$ cat src/rtl/uart_tx.sv
// rtl/uart_tx.sv - 8N1 UART transmit datapath with byte FIFO and programmable bit period
//
// Purpose: buffers THR bytes in a DEPTH-entry FIFO and shifts each one out
// as start bit, 8 data bits LSB first, stop bit, div_q clk cycles per bit.
// Ports:
//   clk       system clock
//   rst_n     synchronous active-low reset
//   wr_valid  byte offered by the register block
//   wr_data   byte to transmit
//   wr_ready  FIFO has room (count < DEPTH)
//   divisor   clk cycles per bit, 0 treated as 1, sampled when a frame starts
//   tx        serial line, idle high, registered
//   thre      FIFO empty
//   temt      FIFO empty and serialiser idle
module uart_tx #(
  parameter int DEPTH = 16,
  parameter int DIV_W = 16
) (
  input  logic             clk,
  input  logic             rst_n,
  input  logic             wr_valid,
  input  logic [7:0]       wr_data,
  output logic             wr_ready,
  input  logic [DIV_W-1:0] divisor,
  output logic             tx,
  output logic             thre,
  output logic             temt
);

  localparam int AW = $clog2(DEPTH);
  localparam logic [AW:0] DEPTH_CNT = (AW+1)'(DEPTH);

  localparam logic [1:0] S_IDLE  = 2'd0;
  localparam logic [1:0] S_START = 2'd1;
  localparam logic [1:0] S_DATA  = 2'd2;
  localparam logic [1:0] S_STOP  = 2'd3;

  logic [7:0]       mem [DEPTH];
  logic [AW-1:0]    wr_ptr;
  logic [AW-1:0]    rd_ptr;
  logic [AW:0]      count;

  logic [1:0]       state;
  logic [2:0]       bit_idx;
  logic [DIV_W-1:0] baud_cnt;
  logic [DIV_W-1:0] div_q;
  logic [7:0]       shift;

  logic             do_wr;
  logic             do_pop;
  logic             bit_end;
  logic [DIV_W-1:0] div_eff;

  // wr_ready looks only at count, so a full FIFO stays not-ready even in a
  // cycle where a pop is about to free an entry.
  assign wr_ready = (count < DEPTH_CNT);
  assign do_wr    = wr_valid & wr_ready;
  assign do_pop   = (state == S_IDLE) && (count != '0);
  assign bit_end  = (baud_cnt == '0);
  assign div_eff  = (divisor == '0) ? DIV_W'(1) : divisor;

  assign thre = (count == '0);
  assign temt = thre && (state == S_IDLE);

  // Storage is not reset: entries are only readable once written.
  always_ff @(posedge clk) begin
    if (do_wr) begin
      mem[wr_ptr] <= wr_data;
    end
  end

  always_ff @(posedge clk) begin
    if (!rst_n) begin
      wr_ptr <= '0;
      rd_ptr <= '0;
      count  <= '0;
    end else begin
      if (do_wr) begin
        wr_ptr <= wr_ptr + AW'(1);
      end
      if (do_pop) begin
        rd_ptr <= rd_ptr + AW'(1);
      end
      case ({do_wr, do_pop})
        2'b10:   count <= count + (AW+1)'(1);
        2'b01:   count <= count - (AW+1)'(1);
        default: count <= count;
      endcase
    end
  end

  always_ff @(posedge clk) begin
    if (!rst_n) begin
      state    <= S_IDLE;
      bit_idx  <= '0;
      baud_cnt <= '0;
      div_q    <= DIV_W'(1);
      shift    <= '0;
      tx       <= 1'b1;
    end else begin
      case (state)
        S_IDLE: begin
          tx <= 1'b1;
          if (do_pop) begin
            shift    <= mem[rd_ptr];
            div_q    <= div_eff;
            baud_cnt <= div_eff - DIV_W'(1);
            state    <= S_START;
            tx       <= 1'b0;
          end
        end
        S_START: begin
          if (bit_end) begin
            baud_cnt <= div_q - DIV_W'(1);
            bit_idx  <= '0;
            state    <= S_DATA;
            tx       <= shift[0];
          end else begin
            baud_cnt <= baud_cnt - DIV_W'(1);
          end
        end
        S_DATA: begin
          if (bit_end) begin
            baud_cnt <= div_q - DIV_W'(1);
            shift    <= {1'b0, shift[7:1]};
            bit_idx  <= bit_idx + 3'd1;
            if (bit_idx == 3'd7) begin
              state <= S_STOP;
              tx    <= 1'b1;
            end else begin
              // shift[1] is the bit that becomes shift[0] on this edge.
              tx <= shift[1];
            end
          end else begin
            baud_cnt <= baud_cnt - DIV_W'(1);
          end
        end
        default: begin
          if (bit_end) begin
            baud_cnt <= div_q - DIV_W'(1);
            state    <= S_IDLE;
          end else begin
            baud_cnt <= baud_cnt - DIV_W'(1);
          end
          tx <= 1'b1;
        end
      endcase
    end
  end

endmodule

$ cat config.mk
export PLATFORM = asap7
export DESIGN_NAME = uart_tx
export DESIGN_NICKNAME = d
export VERILOG_FILES = /design/src/rtl/uart_tx.sv
export SDC_FILE = /design/constraint.sdc
export NUM_CORES = 1
export LEC_CHECK = 0
export ABC_AREA = 0
export ABC_CLOCK_PERIOD_IN_PS = 440
export BUFFER_PORTS_ARGS = -buffer_cell BUFx2_ASAP7_75t_R
export CAP_MARGIN = 20
export CORE_ASPECT_RATIO = 1.25
export CORE_MARGIN = 0.75
export CORE_UTILIZATION = 50
export CORNER = TC
export CTS_CLUSTER_DIAMETER = 5
export DETAILED_ROUTE_END_ITERATION = 10
export GPL_TIMING_DRIVEN = 0
export HOLD_SLACK_MARGIN = 3.0
export PLACE_DENSITY_LB_ADDON = 0.2
export REMOVE_ABC_BUFFERS = 1
export SETUP_SLACK_MARGIN = 5.0
export SLEW_MARGIN = 25
export SYNTH_ARGS = -nofsm -noshare
export SYNTH_HDL_FRONTEND = slang
export SYNTH_SLANG_ARGS = --single-unit
$ cat constraint.sdc
# times in ps, capacitances in fF
create_clock -name clk -period 440 [get_ports clk]
set_clock_uncertainty 15 [all_clocks]
set_input_delay 44 -clock clk [delete_from_list [all_inputs] [get_ports clk]]
set_output_delay 44 -clock clk [all_outputs]
set_load 1 [all_outputs]
==> metrics.json, run 1 <==
{
  "status": {
    "outcome": "finished clean"
  },
  "layout": {
    "final_nets": 1184,
    "layout.cell_area.non_filler_um2": 154.6,
    "insertedDiodeCount": 0,
    "fillerInstances": 1489,
    "area_growth_pct": 7.941,
    "fin_util": 0.5488,
    "drive_above_1_share": 0.3145
  },
  "critical_path": {
    "worstReg2RegStart": "count[2]",
    "worstPathArrival_ps": 354,
    "end_kind": "output port",
    "timing_worst_setup_path_type": "reg -> out",
    "cp_max_fo": 22,
    "critPathSlowestCell": "DFFHQNx1",
    "cell_depth_of_the_worst_flop_to_flop_path": 9,
    "worst_path_max_stage_delay_ps": 78,
    "regToRegEndpoint": "count[3]",
    "path_cells": "AND5x2, NAND2x2, INVx3, BUFx2",
    "r2r_setup_slack_ps": 33,
    "worst_path_dominant_cell_family": "simple AND/OR/NAND/NOR gates",
    "worstSetupStartpointType": "flop",
    "cp_num_buf_inv": 2,
    "worstPathRequired_ps": 381
  },
  "placed_design": {
    "gp_routability_congestion": 0.5559,
    "number_of_port_buffers": 30,
    "post-dp-hpwl_um": 1836,
    "dpl_worst_slack_ps": -59.61,
    "post_dp_cell_area_um2": 144.9
  },
  "global_route": {
    "grt_start_max_net_pins": 53,
    "grt_first_pass_wirelength_um": 4443,
    "globalRouteOverflowTotal": 0,
    "gr-usage-all-layers": 0.1021,
    "number_of_global_route_vias_before_repair": 8765
  },
  "logic_synthesis": {
    "synthDominantAreaCellType": "DFFHQNx1",
    "synth.avg_cell_area_um2": 0.1256,
    "synth-seq-area-share": 0.3889,
    "syn_inst": 1140,
    "yosys_warnings": 1,
    "syn-cell-area_um2": 143.2,
    "ys.flop_type": "DFFHQNx1",
    "ys_ff_latch": 191,
    "post_synth_num_cell_types": 39,
    "netlist.area_leader.share": 0.3889,
    "synthArstFlopShare": 0,
    "post_synth_main_area_contributors": "DFFHQNx1, NAND2x1, OA211x2"
  },
  "detailed_routing": {
    "remaining_drc_errors": 0,
    "drtIter0Drc": 147,
    "detail_route.first_pass.iterations": 5,
    "totalWireLength_um": 2835,
    "vias": 9698,
    "drt-wirelength-per-cell_um": 2.172,
    "routed_via_density": 7.431,
    "antenna_left": 0
  },
  "cts": {
    "clock_sinks": 191,
    "clkLatencyLatePin_ps": 89,
    "cts_tree": "built",
    "htree_num_levels": 4,
    "cts_root_buf": "BUFx4",
    "ctsLongestPathBuffers": 2,
    "clkTransAtPathRegs_ps": 22,
    "cts_buffers": 17
  },
  "power": {
    "static-leakage-power_nw": 139.4,
    "vdd_drop_max_mv": 5.035,
    "p_per_area_nw_per_um2": 14730
  },
  "timing": {
    "final-max-slew-violation-count": 0,
    "setup_total_negative_slack_ps": 0,
    "final_hold_viol_count": 0,
    "maxSlewHeadroom": 0.4275,
    "endpoints_failing_setup": 0,
    "grt_setup_unrepaired": "no",
    "share_of_the_cycle_needed_by_the_critical_path_after_routing": 0.9396,
    "worst_pin_slew_ps": 183.2,
    "clock.fmax_ghz": 2.419,
    "finalWorstPathRequiredPeriod_ps": 413.4,
    "timing.final.ws_setup_ps": 26.57,
    "hold-worst-slack_ps": 4.365
  },
  "min_path": {
    "hold_startpoint": "wr_data[7]",
    "timing.hold.worst_endpoint": "mem[2][7]",
    "timing.hold.worst.class": "in -> reg",
    "holdPathStages": 3
  },
  "die": {
    "placeableCoreArea_um2": 281.7,
    "core.rowCount": 69,
    "starting_density_of_the_core": 0.5084,
    "die_height_um": 20.42,
    "io_pins": 31,
    "die_width_um": 16.64,
    "die-area_um2": 339.7
  },
  "job": {
    "cap_violations": 0
  }
}
-- repair_timing --
item,CTS,global route
hold buffers,35,0
endpoints found under the hold margin,145,0
cloned,1,0
setup endpoints to repair,34,3
pin swaps,1,0
setup buffers,1,5
resized for setup,6,1
-- power breakdown --
group | total [mW] | internal, mW | leakage (nW) | switching [mW]
Sequential | 0.868 | 0.745 | 42.3 | 0.123
Clock | 0.440 | 0.243 | 8.29 | 0.197
Combinational | 0.969 | 0.507 | 88.8 | 0.462
Total | 2.28 | 1.50 | 139 | 0.782
-- synth_stat cells (8+ instances only) --
library cell,number
AND4x1,14
AO21x1,108
AOI21x1,15
BUFx2,78
OR3x1,53
DFFHQNx1,191
OR4x1,8
XNOR2x2,8
OAI21x1,10
AND2x2,37
NAND2x1,164
NOR2x1,87
AND3x1,34
OA21x2,88
INVx1,93
OA211x2,89
-- final cells by class --
type	count	area [um^2]	share of cell area
multi-input combinational	775	77.57	0.5017
sequential	191	55.77	0.3607
timing repair buffer	77	7.042	0.04555
clock buffer	24	4.957	0.03207
inverter	93	4.112	0.02660
tap	138	4.024	0.02603
clock inverter	7	1.123	0.007262
-- cell usage in the layout (no fill, tap or decap), types with 5 or more instances in the layout --
cell type  instances
OA21x2            88
NAND2x1          164
OA211x2           89
AND2x2            37
OR4x1              8
AND5x1             5
XNOR2x2            8
AO31x2             6
OR2x2              7
INVx1             91
NOR2x1            87
DFFHQNx1         187
AO221x1            6
BUFx2             66
BUFx10            18
AOI21x1           15
OAI21x1           10
OR3x1             53
AND3x1            34
AND4x1            14
AO21x1           108
-- cells by family (layout without fill, tap and decap cells) --
group / Yosys count / count (layout) / share of synthesized area
DFF: 191 / 191 / 0.3889
xor gates and xnor gates: 12 / 12 / 0.01344
AOI/OAI and AO/OA: 337 / 337 / 0.2550
buffers and inverters: 175 / 201 / 0.07177
and+or+nand+nor: 423 / 424 / 0.2680
adders and majority gates: 2 / 2 / 0.002850
-- worst reg2reg max path: cells and delay by family, from the launching register on --
kind / cells / stage delay, ps
AO/OA/AOI/OAI: 1 / 18
XOR/XNOR: 1 / 35
adder cells (fa/ha/maj): 2 / 72
buffers and inverters: 1 / 25
flip-flops: 1 / 76
AND/OR/NAND/NOR: 4 / 164
-- registers in the layout, summed over array words and instances (netlist names), named ones only --
signal    flops
state         2
tx            1
bit_idx       3
rd_ptr        4
div_q        16
count         5
shift         8
mem         128
wr_ptr        4
baud_cnt     16
-- metrics by stage --
step	power, mW	instances
2_1_floorplan	1.692	1058
3_3_place_gp	1.807	1226
3_5_place_dp	1.835	1232
4_1_cts	2.279	1300
5_1_grt	2.349	1305
6_report	2.277	1305
-- how the worst max path moves through the flow --
stage	startpoint	end	slack (ps)	depth (start not counted)
global route	count[2]	temt	12	4
detailed placement	state[0]	count[3]	-60	9
floorplan	flop	shift[4]	-234	7
CTS	flop	shift[7]	16	6
global placement	flop	shift[4]	-440	7
finish	count[2]	temt	27	4
-- layer usage --
| layer | vias up | wire length (um) | global-route usage |
|---|---|---|---|
| M6 | 0 | 0 | 0 |
| M5 | 0 | 37 | 0.01841 |
| M7 | - | 0 | 0 |
| M4 | 42 | 153 | 0.01964 |
| M3 | 346 | 1508 | 0.2286 |
| M2 | 5401 | 1136 | 0.2245 |
| M1 | 3909 | - | - |
Note: power is estimated with default switching activity, not from simulation.
==> inputs of run 2 (changes only) <==
Settings changed: PLACE_DENSITY from default to 0.73, PLACE_DENSITY_LB_ADDON 0.2 to default.
==> metrics.json, run 2 (synthesis results as in run 1) <==
{
  "detailed_routing": {
    "m4RoutedLength_um": 186,
    "drt-m2-wl_um": 1057,
    "top_layer": "M5",
    "vias": 9705,
    "detail_route.first_pass.iterations": 4,
    "route.m3.wl_um": 1504,
    "drtIter0Drc": 191,
    "drt-wirelength-per-cell_um": 2.130,
    "totalWireLength_um": 2779,
    "remaining_drc_errors": 0,
    "antenna_left": 0,
    "routed_via_density": 7.437
  },
  "placed_design": {
    "dpl_worst_slack_ps": -60.13,
    "number_of_port_buffers": 30,
    "numPlacedInstances": 1231,
    "post-dp-hpwl_um": 1823,
    "gp_routability_congestion": 0.5480
  },
  "timing": {
    "worst_pin_slew_ps": 186.1,
    "timing.final.ws_setup_ps": 18.57,
    "finalWorstPathRequiredPeriod_ps": 421.4,
    "final_hold_viol_count": 0,
    "grt_setup_unrepaired": "no",
    "share_of_the_cycle_needed_by_the_critical_path_after_routing": 0.9578,
    "clock.fmax_ghz": 2.373,
    "endpoints_failing_setup": 0,
    "maxSlewHeadroom": 0.4185,
    "final-max-slew-violation-count": 0
  },
  "global_route": {
    "grt_first_pass_wirelength_um": 4384,
    "globalRouteOverflowTotal": 0,
    "gr-usage-all-layers": 0.09979,
    "grt_start_max_net_pins": 53,
    "number_of_global_route_vias_before_repair": 8725
  },
  "power": {
    "static-leakage-power_nw": 138.4,
    "vdd_drop_max_mv": 5.369,
    "p_per_area_nw_per_um2": 14540
  },
  "cts": {
    "clkTransAtPathRegs_ps": 21,
    "clock_sinks": 191,
    "ctsLongestPathBuffers": 2,
    "clkLatencyLatePin_ps": 88,
    "cts_buffers": 17,
    "cts_tree": "built",
    "cts_root_buf": "BUFx4",
    "htree_num_levels": 4
  },
  "die": {
    "die-area_um2": 339.7,
    "placeableCoreArea_um2": 281.7,
    "starting_density_of_the_core": 0.5084,
    "die_height_um": 20.42,
    "io_pins": 31,
    "die_width_um": 16.64,
    "core.rowCount": 69
  },
  "critical_path": {
    "r2r_setup_slack_ps": 19,
    "timing_worst_setup_path_type": "reg -> reg",
    "cp_max_fo": 19,
    "worstPathArrival_ps": 485,
    "end_kind": "flop",
    "worstPathRequired_ps": 503,
    "worstSetupStartpointType": "flop"
  },
  "layout": {
    "largest_register_ff_count": 128,
    "insertedDiodeCount": 0,
    "final_nets": 1183,
    "area_growth_pct": 8.786,
    "stdcell_count": 1305,
    "top_regs": "mem (128), baud_cnt (16), div_q (16)",
    "commonest_non_fill_non_tap_cell_in_the_layout": "DFFHQNx1",
    "drive_above_1_share": 0.3145,
    "most-common-layout-cells": "DFFHQNx1, NAND2x1, AO21x1",
    "register_bank_with_the_most_flops": "mem"
  },
  "job": {
    "cap_violations": 0
  },
  "min_path": {
    "timing.hold.worst.class": "in -> reg"
  },
  "status": {
    "outcome": "finished clean"
  }
}
==> run 2: report_power, final <==
| group | total (mW) | switching (mW) | internal, mW |
|---|---|---|---|
| logic | 0.967 | 0.462 | 0.505 |
| registers | 0.868 | 0.125 | 0.743 |
| clock network | 0.431 | 0.240 | 0.191 |
==> run 2: per-layer routing <==
layer  up-vias  GRT usage
M3         394     0.2276
M2        5372     0.2188
M5           0    0.01636
M7           -          0
M1        3908          -
M4          31    0.01597
M6           0          0
==> run 2: path summary, 6_finish.rpt <==
path,start,end,cells past startpoint
hold / removal,divisor[0],div_q[0],5
setup reg to reg,flop,shift[7],6
hold reg to reg,rd_ptr[1],flop,2
setup / recovery,flop,shift[7],6
==> run 2: critical path: stages (launching register included) <==
cell and delay, ps:
DFFHQNx1 126, INVx1 99, OA211x2 72, OR3x1 30, AND3x1 20, OA21x2 24, OA21x2 23
==> run 2: final cells by class <==
type / count / area, um^2
clock buffer: 17 / 3.368
timing repair buffer: 76 / 6.853
multi-input combinational: 775 / 77.57
sequential: 191 / 55.77
inverter: 93 / 4.112
fill: 1411 / 125.9
clock inverter: 15 / 4.112
tap: 138 / 4.024
==> run 2: through the flow <==
stage / setup TNS (ps) / utilization / power (mW) / area, um^2 / hold slack (ps)
final: 0 / 0.5531 / 2.266 / 155.8 / 3.737
after global routing: 0 / 0.5531 / 2.335 / 155.8 / 3.123
after CTS: 0 / 0.5507 / 2.262 / 155.1 / 3.098
after detailed placement: -890.5 / 0.5139 / 1.835 / 144.8 / 49.30
after global placement: -3334 / 0.5084 / 1.805 / 143.2 / 48.56
after floorplan: -1503 / - / 1.692 / 137.0 / 25.08
==> run 2: repair_timing <==
item,4_1_cts,5_1_grt
hold buffers,35,1
setup buffers,1,4
hold endpoints to repair,145,2
pin swaps,1,0
gates cloned,1,0
resized for setup,5,2
setup endpoints to repair,34,3
